File: src/rtl/freq_meter_pkg.sv
// Shared types and helpers for the equal-precision frequency meter:
// FSM state encoding, gate-select codes and the gate-length function.
package freq_meter_pkg;

  typedef enum logic [2:0] {
    IDLE  = 3'd0,
    ARM   = 3'd1,
    MEAS  = 3'd2,
    CLOSE = 3'd3,
    DONE  = 3'd4
  } state_t;

  localparam logic [1:0] GSEL_1S    = 2'd0;
  localparam logic [1:0] GSEL_100MS = 2'd1;
  localparam logic [1:0] GSEL_10MS  = 2'd2;
  localparam logic [1:0] GSEL_1MS   = 2'd3;

  // Preset gate length in reference clocks; clk_hz is a parameter, so this folds to a constant mux.
  function automatic logic [31:0] gate_ticks(input int unsigned clk_hz, input logic [1:0] sel);
    int unsigned divisor;
    case (sel)
      GSEL_1S:    divisor = 1;
      GSEL_100MS: divisor = 10;
      GSEL_10MS:  divisor = 100;
      GSEL_1MS:   divisor = 1000;
      default:    divisor = 1;
    endcase
    return 32'(clk_hz / divisor);
  endfunction

endpackage

File: src/rtl/fx_sync.sv
// Synchronises the asynchronous F_in pin into the Clock domain and emits a
// one-cycle pulse per rising edge, SYNC_STAGES+1 clocks after the pin edge.
module fx_sync #(
  parameter int unsigned SYNC_STAGES = 2
) (
  input  logic Clock,
  input  logic CLR,
  input  logic F_in,
  output logic fx_rise
);

  logic [SYNC_STAGES-1:0] sync_q, sync_d;
  logic                   last_q, last_d;
  logic                   rise_q, rise_d;

  always_comb begin
    sync_d = {sync_q[SYNC_STAGES-2:0], F_in};
    last_d = sync_q[SYNC_STAGES-1];
    rise_d = sync_q[SYNC_STAGES-1] & ~last_q;
  end

  always_ff @(posedge Clock or posedge CLR) begin
    if (CLR) begin
      sync_q <= '0;
      last_q <= 1'b0;
      rise_q <= 1'b0;
    end else begin
      sync_q <= sync_d;
      last_q <= last_d;
      rise_q <= rise_d;
    end
  end

  assign fx_rise = rise_q;

endmodule

File: src/rtl/equal_precision_gate.sv
// Equal-precision gate: opens and closes on F_in rising edges, counting F_in
// periods (nx) and reference clocks (ns) over the same interval.
module equal_precision_gate
  import freq_meter_pkg::*;
#(
  parameter int unsigned CLK_HZ        = 50_000_000,
  parameter int unsigned NX_W          = 32,
  parameter int unsigned NS_W          = 32,
  parameter int unsigned SYNC_STAGES   = 2,
  parameter int unsigned TIMEOUT_GATES = 2
) (
  input  logic            Clock,
  input  logic            CLR,
  input  logic            F_in,
  input  logic            enable,
  input  logic [1:0]      gate_sel,
  output logic [NX_W-1:0] nx,
  output logic [NS_W-1:0] ns,
  output logic            result_valid,
  output logic            overflow,
  output logic            no_signal,
  output logic            gate_open
);

  state_t          state_q, state_d;
  logic [NX_W-1:0] nx_cnt_q, nx_cnt_d;
  logic [NS_W-1:0] ns_cnt_q, ns_cnt_d;
  logic            sat_q, sat_d;
  logic [31:0]     timer_q, timer_d;
  logic [31:0]     to_q, to_d;
  logic [31:0]     ticks_q, ticks_d;
  logic [NX_W-1:0] nx_q, nx_d;
  logic [NS_W-1:0] ns_q, ns_d;
  logic            ovf_q, ovf_d;
  logic            no_signal_q, no_signal_d;

  logic        fx_rise;
  logic [31:0] ticks_live, to_limit, timer_next, to_next;
  logic        timer_hit, timeout_hit;

  fx_sync #(.SYNC_STAGES(SYNC_STAGES)) u_fx_sync (
    .Clock   (Clock),
    .CLR     (CLR),
    .F_in    (F_in),
    .fx_rise (fx_rise)
  );

  // ARM watches the live selection; CLOSE uses the gate latched at the open edge.
  assign ticks_live  = gate_ticks(CLK_HZ, gate_sel);
  assign to_limit    = (state_q == CLOSE) ? ticks_q * TIMEOUT_GATES : ticks_live * TIMEOUT_GATES;
  assign timer_next  = timer_q + 32'd1;
  assign to_next     = to_q + 32'd1;
  assign timer_hit   = (timer_next == ticks_q);
  assign timeout_hit = (to_next == to_limit);

  always_ff @(posedge Clock or posedge CLR) begin
    if (CLR) begin
      state_q     <= IDLE;
      nx_cnt_q    <= '0;
      ns_cnt_q    <= '0;
      sat_q       <= 1'b0;
      timer_q     <= '0;
      to_q        <= '0;
      ticks_q     <= '0;
      nx_q        <= '0;
      ns_q        <= '0;
      ovf_q       <= 1'b0;
      no_signal_q <= 1'b0;
    end else begin
      state_q     <= state_d;
      nx_cnt_q    <= nx_cnt_d;
      ns_cnt_q    <= ns_cnt_d;
      sat_q       <= sat_d;
      timer_q     <= timer_d;
      to_q        <= to_d;
      ticks_q     <= ticks_d;
      nx_q        <= nx_d;
      ns_q        <= ns_d;
      ovf_q       <= ovf_d;
      no_signal_q <= no_signal_d;
    end
  end

  always_comb begin
    state_d = state_q;
    case (state_q)
      IDLE:  if (enable) state_d = ARM;
      ARM:   if (!enable) state_d = IDLE;
             else if (fx_rise) state_d = MEAS;
      MEAS:  if (!enable) state_d = IDLE;
             else if (timer_hit) state_d = fx_rise ? DONE : CLOSE;
      CLOSE: if (!enable) state_d = IDLE;
             else if (fx_rise) state_d = DONE;
             else if (timeout_hit) state_d = ARM;
      DONE:  state_d = enable ? ARM : IDLE;
      default: state_d = IDLE;
    endcase
  end

  always_comb begin
    nx_cnt_d    = nx_cnt_q;
    ns_cnt_d    = ns_cnt_q;
    sat_d       = sat_q;
    timer_d     = timer_q;
    to_d        = '0;
    ticks_d     = ticks_q;
    nx_d        = nx_q;
    ns_d        = ns_q;
    ovf_d       = ovf_q;
    no_signal_d = no_signal_q;
    case (state_q)
      ARM: begin
        if (fx_rise) begin
          nx_cnt_d = '0;
          ns_cnt_d = '0;
          sat_d    = 1'b0;
          timer_d  = '0;
          ticks_d  = ticks_live;
        end else if (timeout_hit) begin
          no_signal_d = 1'b1;
        end else begin
          to_d = to_next;
        end
      end
      MEAS, CLOSE: begin
        if (state_q == MEAS) timer_d = timer_next;
        else if (!fx_rise && timeout_hit) no_signal_d = 1'b1;
        else to_d = to_next;
        // Saturate rather than wrap; any lost count marks the measurement as overflowed.
        if (&ns_cnt_q) sat_d = 1'b1;
        else ns_cnt_d = ns_cnt_q + NS_W'(1);
        if (fx_rise) begin
          if (&nx_cnt_q) sat_d = 1'b1;
          else nx_cnt_d = nx_cnt_q + NX_W'(1);
        end
        if (state_d == DONE) begin
          nx_d        = nx_cnt_d;
          ns_d        = ns_cnt_d;
          ovf_d       = sat_d;
          no_signal_d = 1'b0;
        end
      end
      default: ;
    endcase
  end

  always_comb begin
    result_valid = (state_q == DONE);
    gate_open    = (state_q == MEAS) || (state_q == CLOSE);
  end

  assign nx        = nx_q;
  assign ns        = ns_q;
  assign overflow  = ovf_q;
  assign no_signal = no_signal_q;

endmodule

File: config.mk
export PLATFORM = asap7
export DESIGN_NAME = equal_precision_gate
export DESIGN_NICKNAME = d
export VERILOG_FILES = /design/src/rtl/freq_meter_pkg.sv /design/src/rtl/fx_sync.sv /design/src/rtl/equal_precision_gate.sv
export SDC_FILE = /design/constraint.sdc
export NUM_CORES = 1
export LEC_CHECK = 0
export BUFFER_PORTS_ARGS = -buffer_cell BUFx2_ASAP7_75t_R
export CORE_MARGIN = 1
export CORE_UTILIZATION = 26
export CORNER = TC
export CTS_BUF_LIST = BUFx4_ASAP7_75t_R BUFx8_ASAP7_75t_R BUFx16f_ASAP7_75t_R
export DETAILED_ROUTE_END_ITERATION = 6
export GPL_TIMING_DRIVEN = 0
export PLACE_DENSITY = 0.46
export SLEW_MARGIN = 20
export SYNTH_ARGS = -nofsm -noshare
export SYNTH_HDL_FRONTEND = slang
export SYNTH_SLANG_ARGS = --single-unit
File: constraint.sdc
# times in ps, capacitances in fF
create_clock -name Clock -period 995 [get_ports Clock]
set_input_delay 49.75 -clock Clock [delete_from_list [all_inputs] [get_ports Clock]]
set_output_delay 49.75 -clock Clock [all_outputs]
set_load 1 [all_outputs]
# --- Word-level counts from Yosys, hierarchy flattened ---
# Index checks and enable logic that the tools add are counted.
word_totals:
  in_bits: 6
  wordCells: 88
  reg_bits: 234
classes:
  reduce_logical: 14
  bitwise_logic: 2
  n_div: 1
  n_mux: 37
  add_sub_neg: 4
  eq_ne: 16
op_table:
  columns: ["cell", "n"]
  rows:
  - ["$mux 32", 10]
  - ["$pmux 32 s2", 4]
  - ["$add 32x1->32 const B", 4]
  - ["$pmux 32 s4", 1]
  - ["$eq 32x32->1", 2]
  - ["$reduce_and 32->1", 2]
  - ["$div 26x32->32 const A", 1]
  - ["$mux 3", 9]
  - ["$pmux 3 s5", 1]
  - ["$mux 1", 10]
  - ["$eq 3x2->1 const B", 2]
  - ["$eq 3x3->1 const B", 2]
  - ["$ne 2x2->1 const B", 3]
  - ["$ne 3x3->1 const B", 2]
  - ["$reduce_and 2->1", 3]
  - ["$reduce_and 5->1", 1]
  - ["$eq 2x2->1 const B", 2]
  - ["$pmux 1 s2", 2]
  - ["$eq 3x1->1 const B", 1]
  - ["$logic_not 3->1", 1]
  - ["$reduce_and 3->1", 1]
  - ["$eq 2x1->1 const B", 1]
  - ["$logic_not 2->1", 1]
  - ["$ne 2x1->1 const B", 1]
  - ["7 further kinds", 7]

# --- Longest topological paths before layout ---
depth:
  word_depth: 12
  mapped_depth: 14

# --- Cells and area by module ---
# A second synthesis with hierarchy kept.
unflattened:
  hier_cells: 1311
  hier_area_um2: 189.365
modules_own_cells:
  columns: ["mod", "area_each_um2", "n_inst", "cells_each", "seq_area_each_um2"]
  rows:
  - ["equal_precision_gate", 187.440, 1, 1301, 79.228]
  - ["fx_sync", 1.925, 1, 10, 1.516]

# --- Least setup slack after synthesis ---
# No wires, ideal clock.
synth_timing:
  path_type: "flip-flop to flip-flop"
  startpoint: "register timer_q[4]"
  endpoint: "register nx_q[29], in the netlist nx[29]"
  setup_ps: 26.9
  period_less_slack_ps: 531.3
  stages_incl_launch_ff: 14
  t_arrival_ps: 504.3
  slack_ps: 463.7
  path_buffers: 4
  t_required_ps: 968.1
  path_cell_list: "DFFASRHQNx1 OR5x1 BUFx6f BUFx6f OR5x1 OR3x1 AO222x2 OR4x1 OR5x1 AO21x2 BUFx6f BUFx12f OR3x1 OAI21x1"
synth_via:
  elab_chain_cells: 7
synth_lines:
  columns: ["element", "line_no", "source"]
  rows:
  - ["from (decl)", "equal_precision_gate.sv:29", "logic [31:0] timer_q, timer_d;"]
  - ["from (signal assigned)", "equal_precision_gate.sv:74", "timer_q <= timer_d;"]
  - ["$add 32x1->32", "equal_precision_gate.sv:51", "assign timer_next = timer_q + 32'd1;"]
  - ["$eq 32x32->1", "equal_precision_gate.sv:53", "assign timer_hit = (timer_next == ticks_q);"]
  - ["$mux 3", "equal_precision_gate.sv:91", "else if (timer_hit) state_d = fx_rise ? DONE : CLOSE;"]
  - ["$mux 3", "equal_precision_gate.sv:90", "MEAS: if (!enable) state_d = IDLE;"]
  - ["$pmux 3 s5", "equal_precision_gate.sv:86", "case (state_q)"]
  - ["$eq 3x3->1", "equal_precision_gate.sv:136", "if (state_d == DONE) begin"]
  - ["$reduce_and 2->1 (no line)", null, null]
  - ["to (signal assigned)", "equal_precision_gate.sv:77", "nx_q <= nx_d;"]
  - ["to (decl)", "equal_precision_gate.sv:32", "logic [NX_W-1:0] nx_q, nx_d;"]
# No other way between the ends.
# A chain may end at the register's enable or synchronous reset.

# --- Worst setup path in the final report ---
layout_timing:
  startpoint: "register timer_q[15]"
  endpoint: "register nx_q[19], in the netlist nx[19]"
# Same word-level chain as after synthesis.

==> metrics.yaml <==
cp_data_required_time_ps: 1059
drc: 0
synth_compound_area_share_pct: 22.20
cts_tree: "done"
clock_skew_ps: 8.627
hp-class: "in2async"
syn_inst: 1369
final_layout_size_suffix_gt1_share_pct: 29.69
synth_commonest_cells: "DFFASRHQNx1 (213), INVx1 (136), AO21x1 (126)"
multi_input_area_um2: 96.88
die_area_um2: 849.3
end_kind: "flop"
rows: 100
wl_per_cell_um: 2.584
worstRegToRegCells: 13
clkSinkCount: 213
clk_path_buf_depth: 3
clkLatencyLatePin_ps: 86
coreArea_um2: 731.9
max_slew_margin_pct: 71.15
netlist.area_leader.share_pct: 42.15
area.sequential_um2: 80.74
h-tree-depth: 1
synth_most_common_cell: "DFFASRHQNx1"
crit_arrival_ps: 651
ys_ff_latch: 213
synth_top_cell_by_area: "DFFASRHQNx1"
slew_viol_final: 0
status: "complete, no violations"
drt_iter0_markers: 305
fillers: 3390
ctsResizeCount: 0
rsz0062_at_grt: "false"
wirelength_mm: 5.019
power_density_nw_per_um2: 2359
fmax_mhz: 1702
ys_warn_count: 1
whs_ps: 7.222
pre_cts_slack_ps: 410.2
hold_buffers: 6
cts-root-buf: "BUFx8"
period_minus_slack_ps: 587.6
rrSetupSlack_ps: 407
place_congestion: 0.5617
hpwlAfterDp_mm: 3.687
overflow: 0
seq_area_frac_synth_pct: 42.15
grt_max_degree: 41
cp_max_fo: 10
finalHoldViolations: 0
chipHeight_um: 29.14
power.leakage_nw: 177.2
synthXorXnorAreaFrac_pct: 6.028
total_power_mw: 0.5243
endpoint: "nx[19]$_DFFE_PP0P_"
synth-simple-area-share_pct: 22.36
ys_async_sr_fraction_pct: 100.0
grt_pass1_vias: 12640
numCtsBuffers: 16
worst-slew-pin-transition_ps: 92.31
io_buffers: 72
synth_fa_ha_area_share_pct: 0
maxCapViolations: 0
grtUsageTotal_pct: 6.893
fin_setup_tns_ps: 0
grt_pass1_wl_mm: 7.500
vdd_ir_drop_max_mv: 0.9886
ys.flop_type: "DFFASRHQNx1"
area_growth_pct: 16.03
critPathKind: "reg2reg"
worstSetupStartpoint: "timer_q[15]$_DFFE_PP0P_"
r2r-end: "nx[19]$_DFFE_PP0P_"
syn-cell-area_um2: 191.6
synth_comb_area_leader: "simple AND/OR/NAND/NOR gates"
start_util_pct: 26.17
timing.final.ws_setup_ps: 407.4
period_share_pct: 59.05
rr_startpoint: "timer_q[15]$_DFFE_PP0P_"
via_per_inst: 7.267
ios: 74
fp.dieW_um: 29.14
ys_types: 43
syn_avg_cell_area_um2: 0.1399
synthTopCellsByArea: "DFFASRHQNx1 (42%), AO21x1 (5.8%), OAI21x1 (5.7%)"
dr.pass1.iters: 5
cts_setup_buffers: 0
path_clk_slew_ps: 15
ant_nets: 0
diodes: 0
vias: 14110
finalSetupViolCount: 0
startpoint_type: "flop"
layout.nets: 1689
==> per-stage QoR <==
stage / cells / util, % / instance area, um2
floorplan: 1581 / - / 200.8
global placement: 1904 / 29.16 / 213.4
detailed placement: 1910 / 29.49 / 215.8
CTS: 1942 / 30.37 / 222.3
global route: 1942 / 30.37 / 222.3
finish: 1942 / 30.37 / 222.3
==> placed cells by master, fill, tap and decap left out, types with 17 or more instances in the layout <==
| cell | Yosys | layout |
|---|---|---|
| OR5x1 | 31 | 31 |
| OAI21x1 | 94 | 94 |
| BUFx2 | 68 | 146 |
| OR4x1 | 58 | 58 |
| OA21x2 | 90 | 90 |
| NAND2x1 | 56 | 56 |
| DFFASRHQNx1 | 213 | 213 |
| AOI21x1 | 17 | 17 |
| OR2x2 | 53 | 53 |
| INVx1 | 136 | 135 |
| AND2x2 | 46 | 46 |
| AO21x2 | 19 | 19 |
| NOR2x1 | 40 | 40 |
| AO32x1 | 19 | 19 |
| OR3x1 | 84 | 84 |
| AO21x1 | 126 | 126 |
| AND3x1 | 64 | 64 |
| TIEHIx1 | 1 | 213 |
| XNOR2x2 | 39 | 39 |
| XOR2x2 | 33 | 33 |
==> cells by family (layout without fill, tap and decap cells) <==
| group | after synthesis | after routing |
|---|---|---|
| buffers and inverters | 227 | 337 |
| DFF | 213 | 213 |
| xor gates and xnor gates | 72 | 72 |
| AOI/OAI and AO/OA | 399 | 399 |
| other | 1 | 213 |
| and+or+nand+nor | 457 | 457 |
==> sequential cells by signal, indices dropped and copies added, names as in the netlist <==
signal,count
ticks_q,11
sat_q,1
ns_cnt_q,32
state_q,3
u_fx_sync.sync_q,2
ns,32
u_fx_sync.fx_rise,1
u_fx_sync.last_q,1
nx_cnt_q,32
timer_q,32
overflow,1
to_q,32
nx,32
no_signal,1
==> where the power goes <==
| part | internal [mW] | leakage [nW] | switching, mW |
|---|---|---|---|
| clock | 0.121 | 9.06 | 0.0974 |
| sequential | 0.179 | 31.7 | 0.0134 |
| combinational | 0.0517 | 136 | 0.0617 |
==> critical path, cell delays in order, from the launching register on <==
cell	delay, ps
DFFASRHQNx1	54
BUFx2	34
OR5x1	68
OR4x1	62
BUFx2	46
OAI21x1	30
AOI221x1	22
AO221x1	35
OR5x1	63
AO21x2	40
INVx2	16
BUFx3	33
AND3x1	34
AO21x2	18
==> final cells by class <==
type	count	area share (%)
buffer	90	3.542
clock buffer	22	2.585
clock inverter	4	0.1115
inverter	137	2.722
multi-input combinational	928	43.59
sequential	213	36.33
tap	251	3.293
tie	213	4.192
timing repair buffer	84	3.634
==> worst min-delay path by stage <==
stage                                          endpoint  slack [ps]                     startpoint  cells past startpoint
after floorplan           u_fx_sync.sync_q[0]$_DFF_PP0_          39                           F_in                      0
after detailed placement  u_fx_sync.sync_q[1]$_DFF_PP0_          48  u_fx_sync.sync_q[0]$_DFF_PP0_                      1
after global routing                 nx[24]$_DFFE_PP0P_           2                            CLR                      4
after global placement    u_fx_sync.sync_q[1]$_DFF_PP0_          49  u_fx_sync.sync_q[0]$_DFF_PP0_                      1
after CTS                            nx[24]$_DFFE_PP0P_           3                            CLR                      4
final                                nx[23]$_DFFE_PP0P_           7                            CLR                      4
==> layer usage <==
metal | vias up | GRT usage, % | wire, um
M1 | 5180 | - | -
M3 | 535 | 14.69 | 2569
M2 | 8310 | 16.62 | 2104
M5 | 2 | 0.9351 | 78
M6 | 2 | 0 | 0
M7 | - | 0 | 2
M4 | 83 | 1.073 | 264
(Power assumes the default switching activity.)
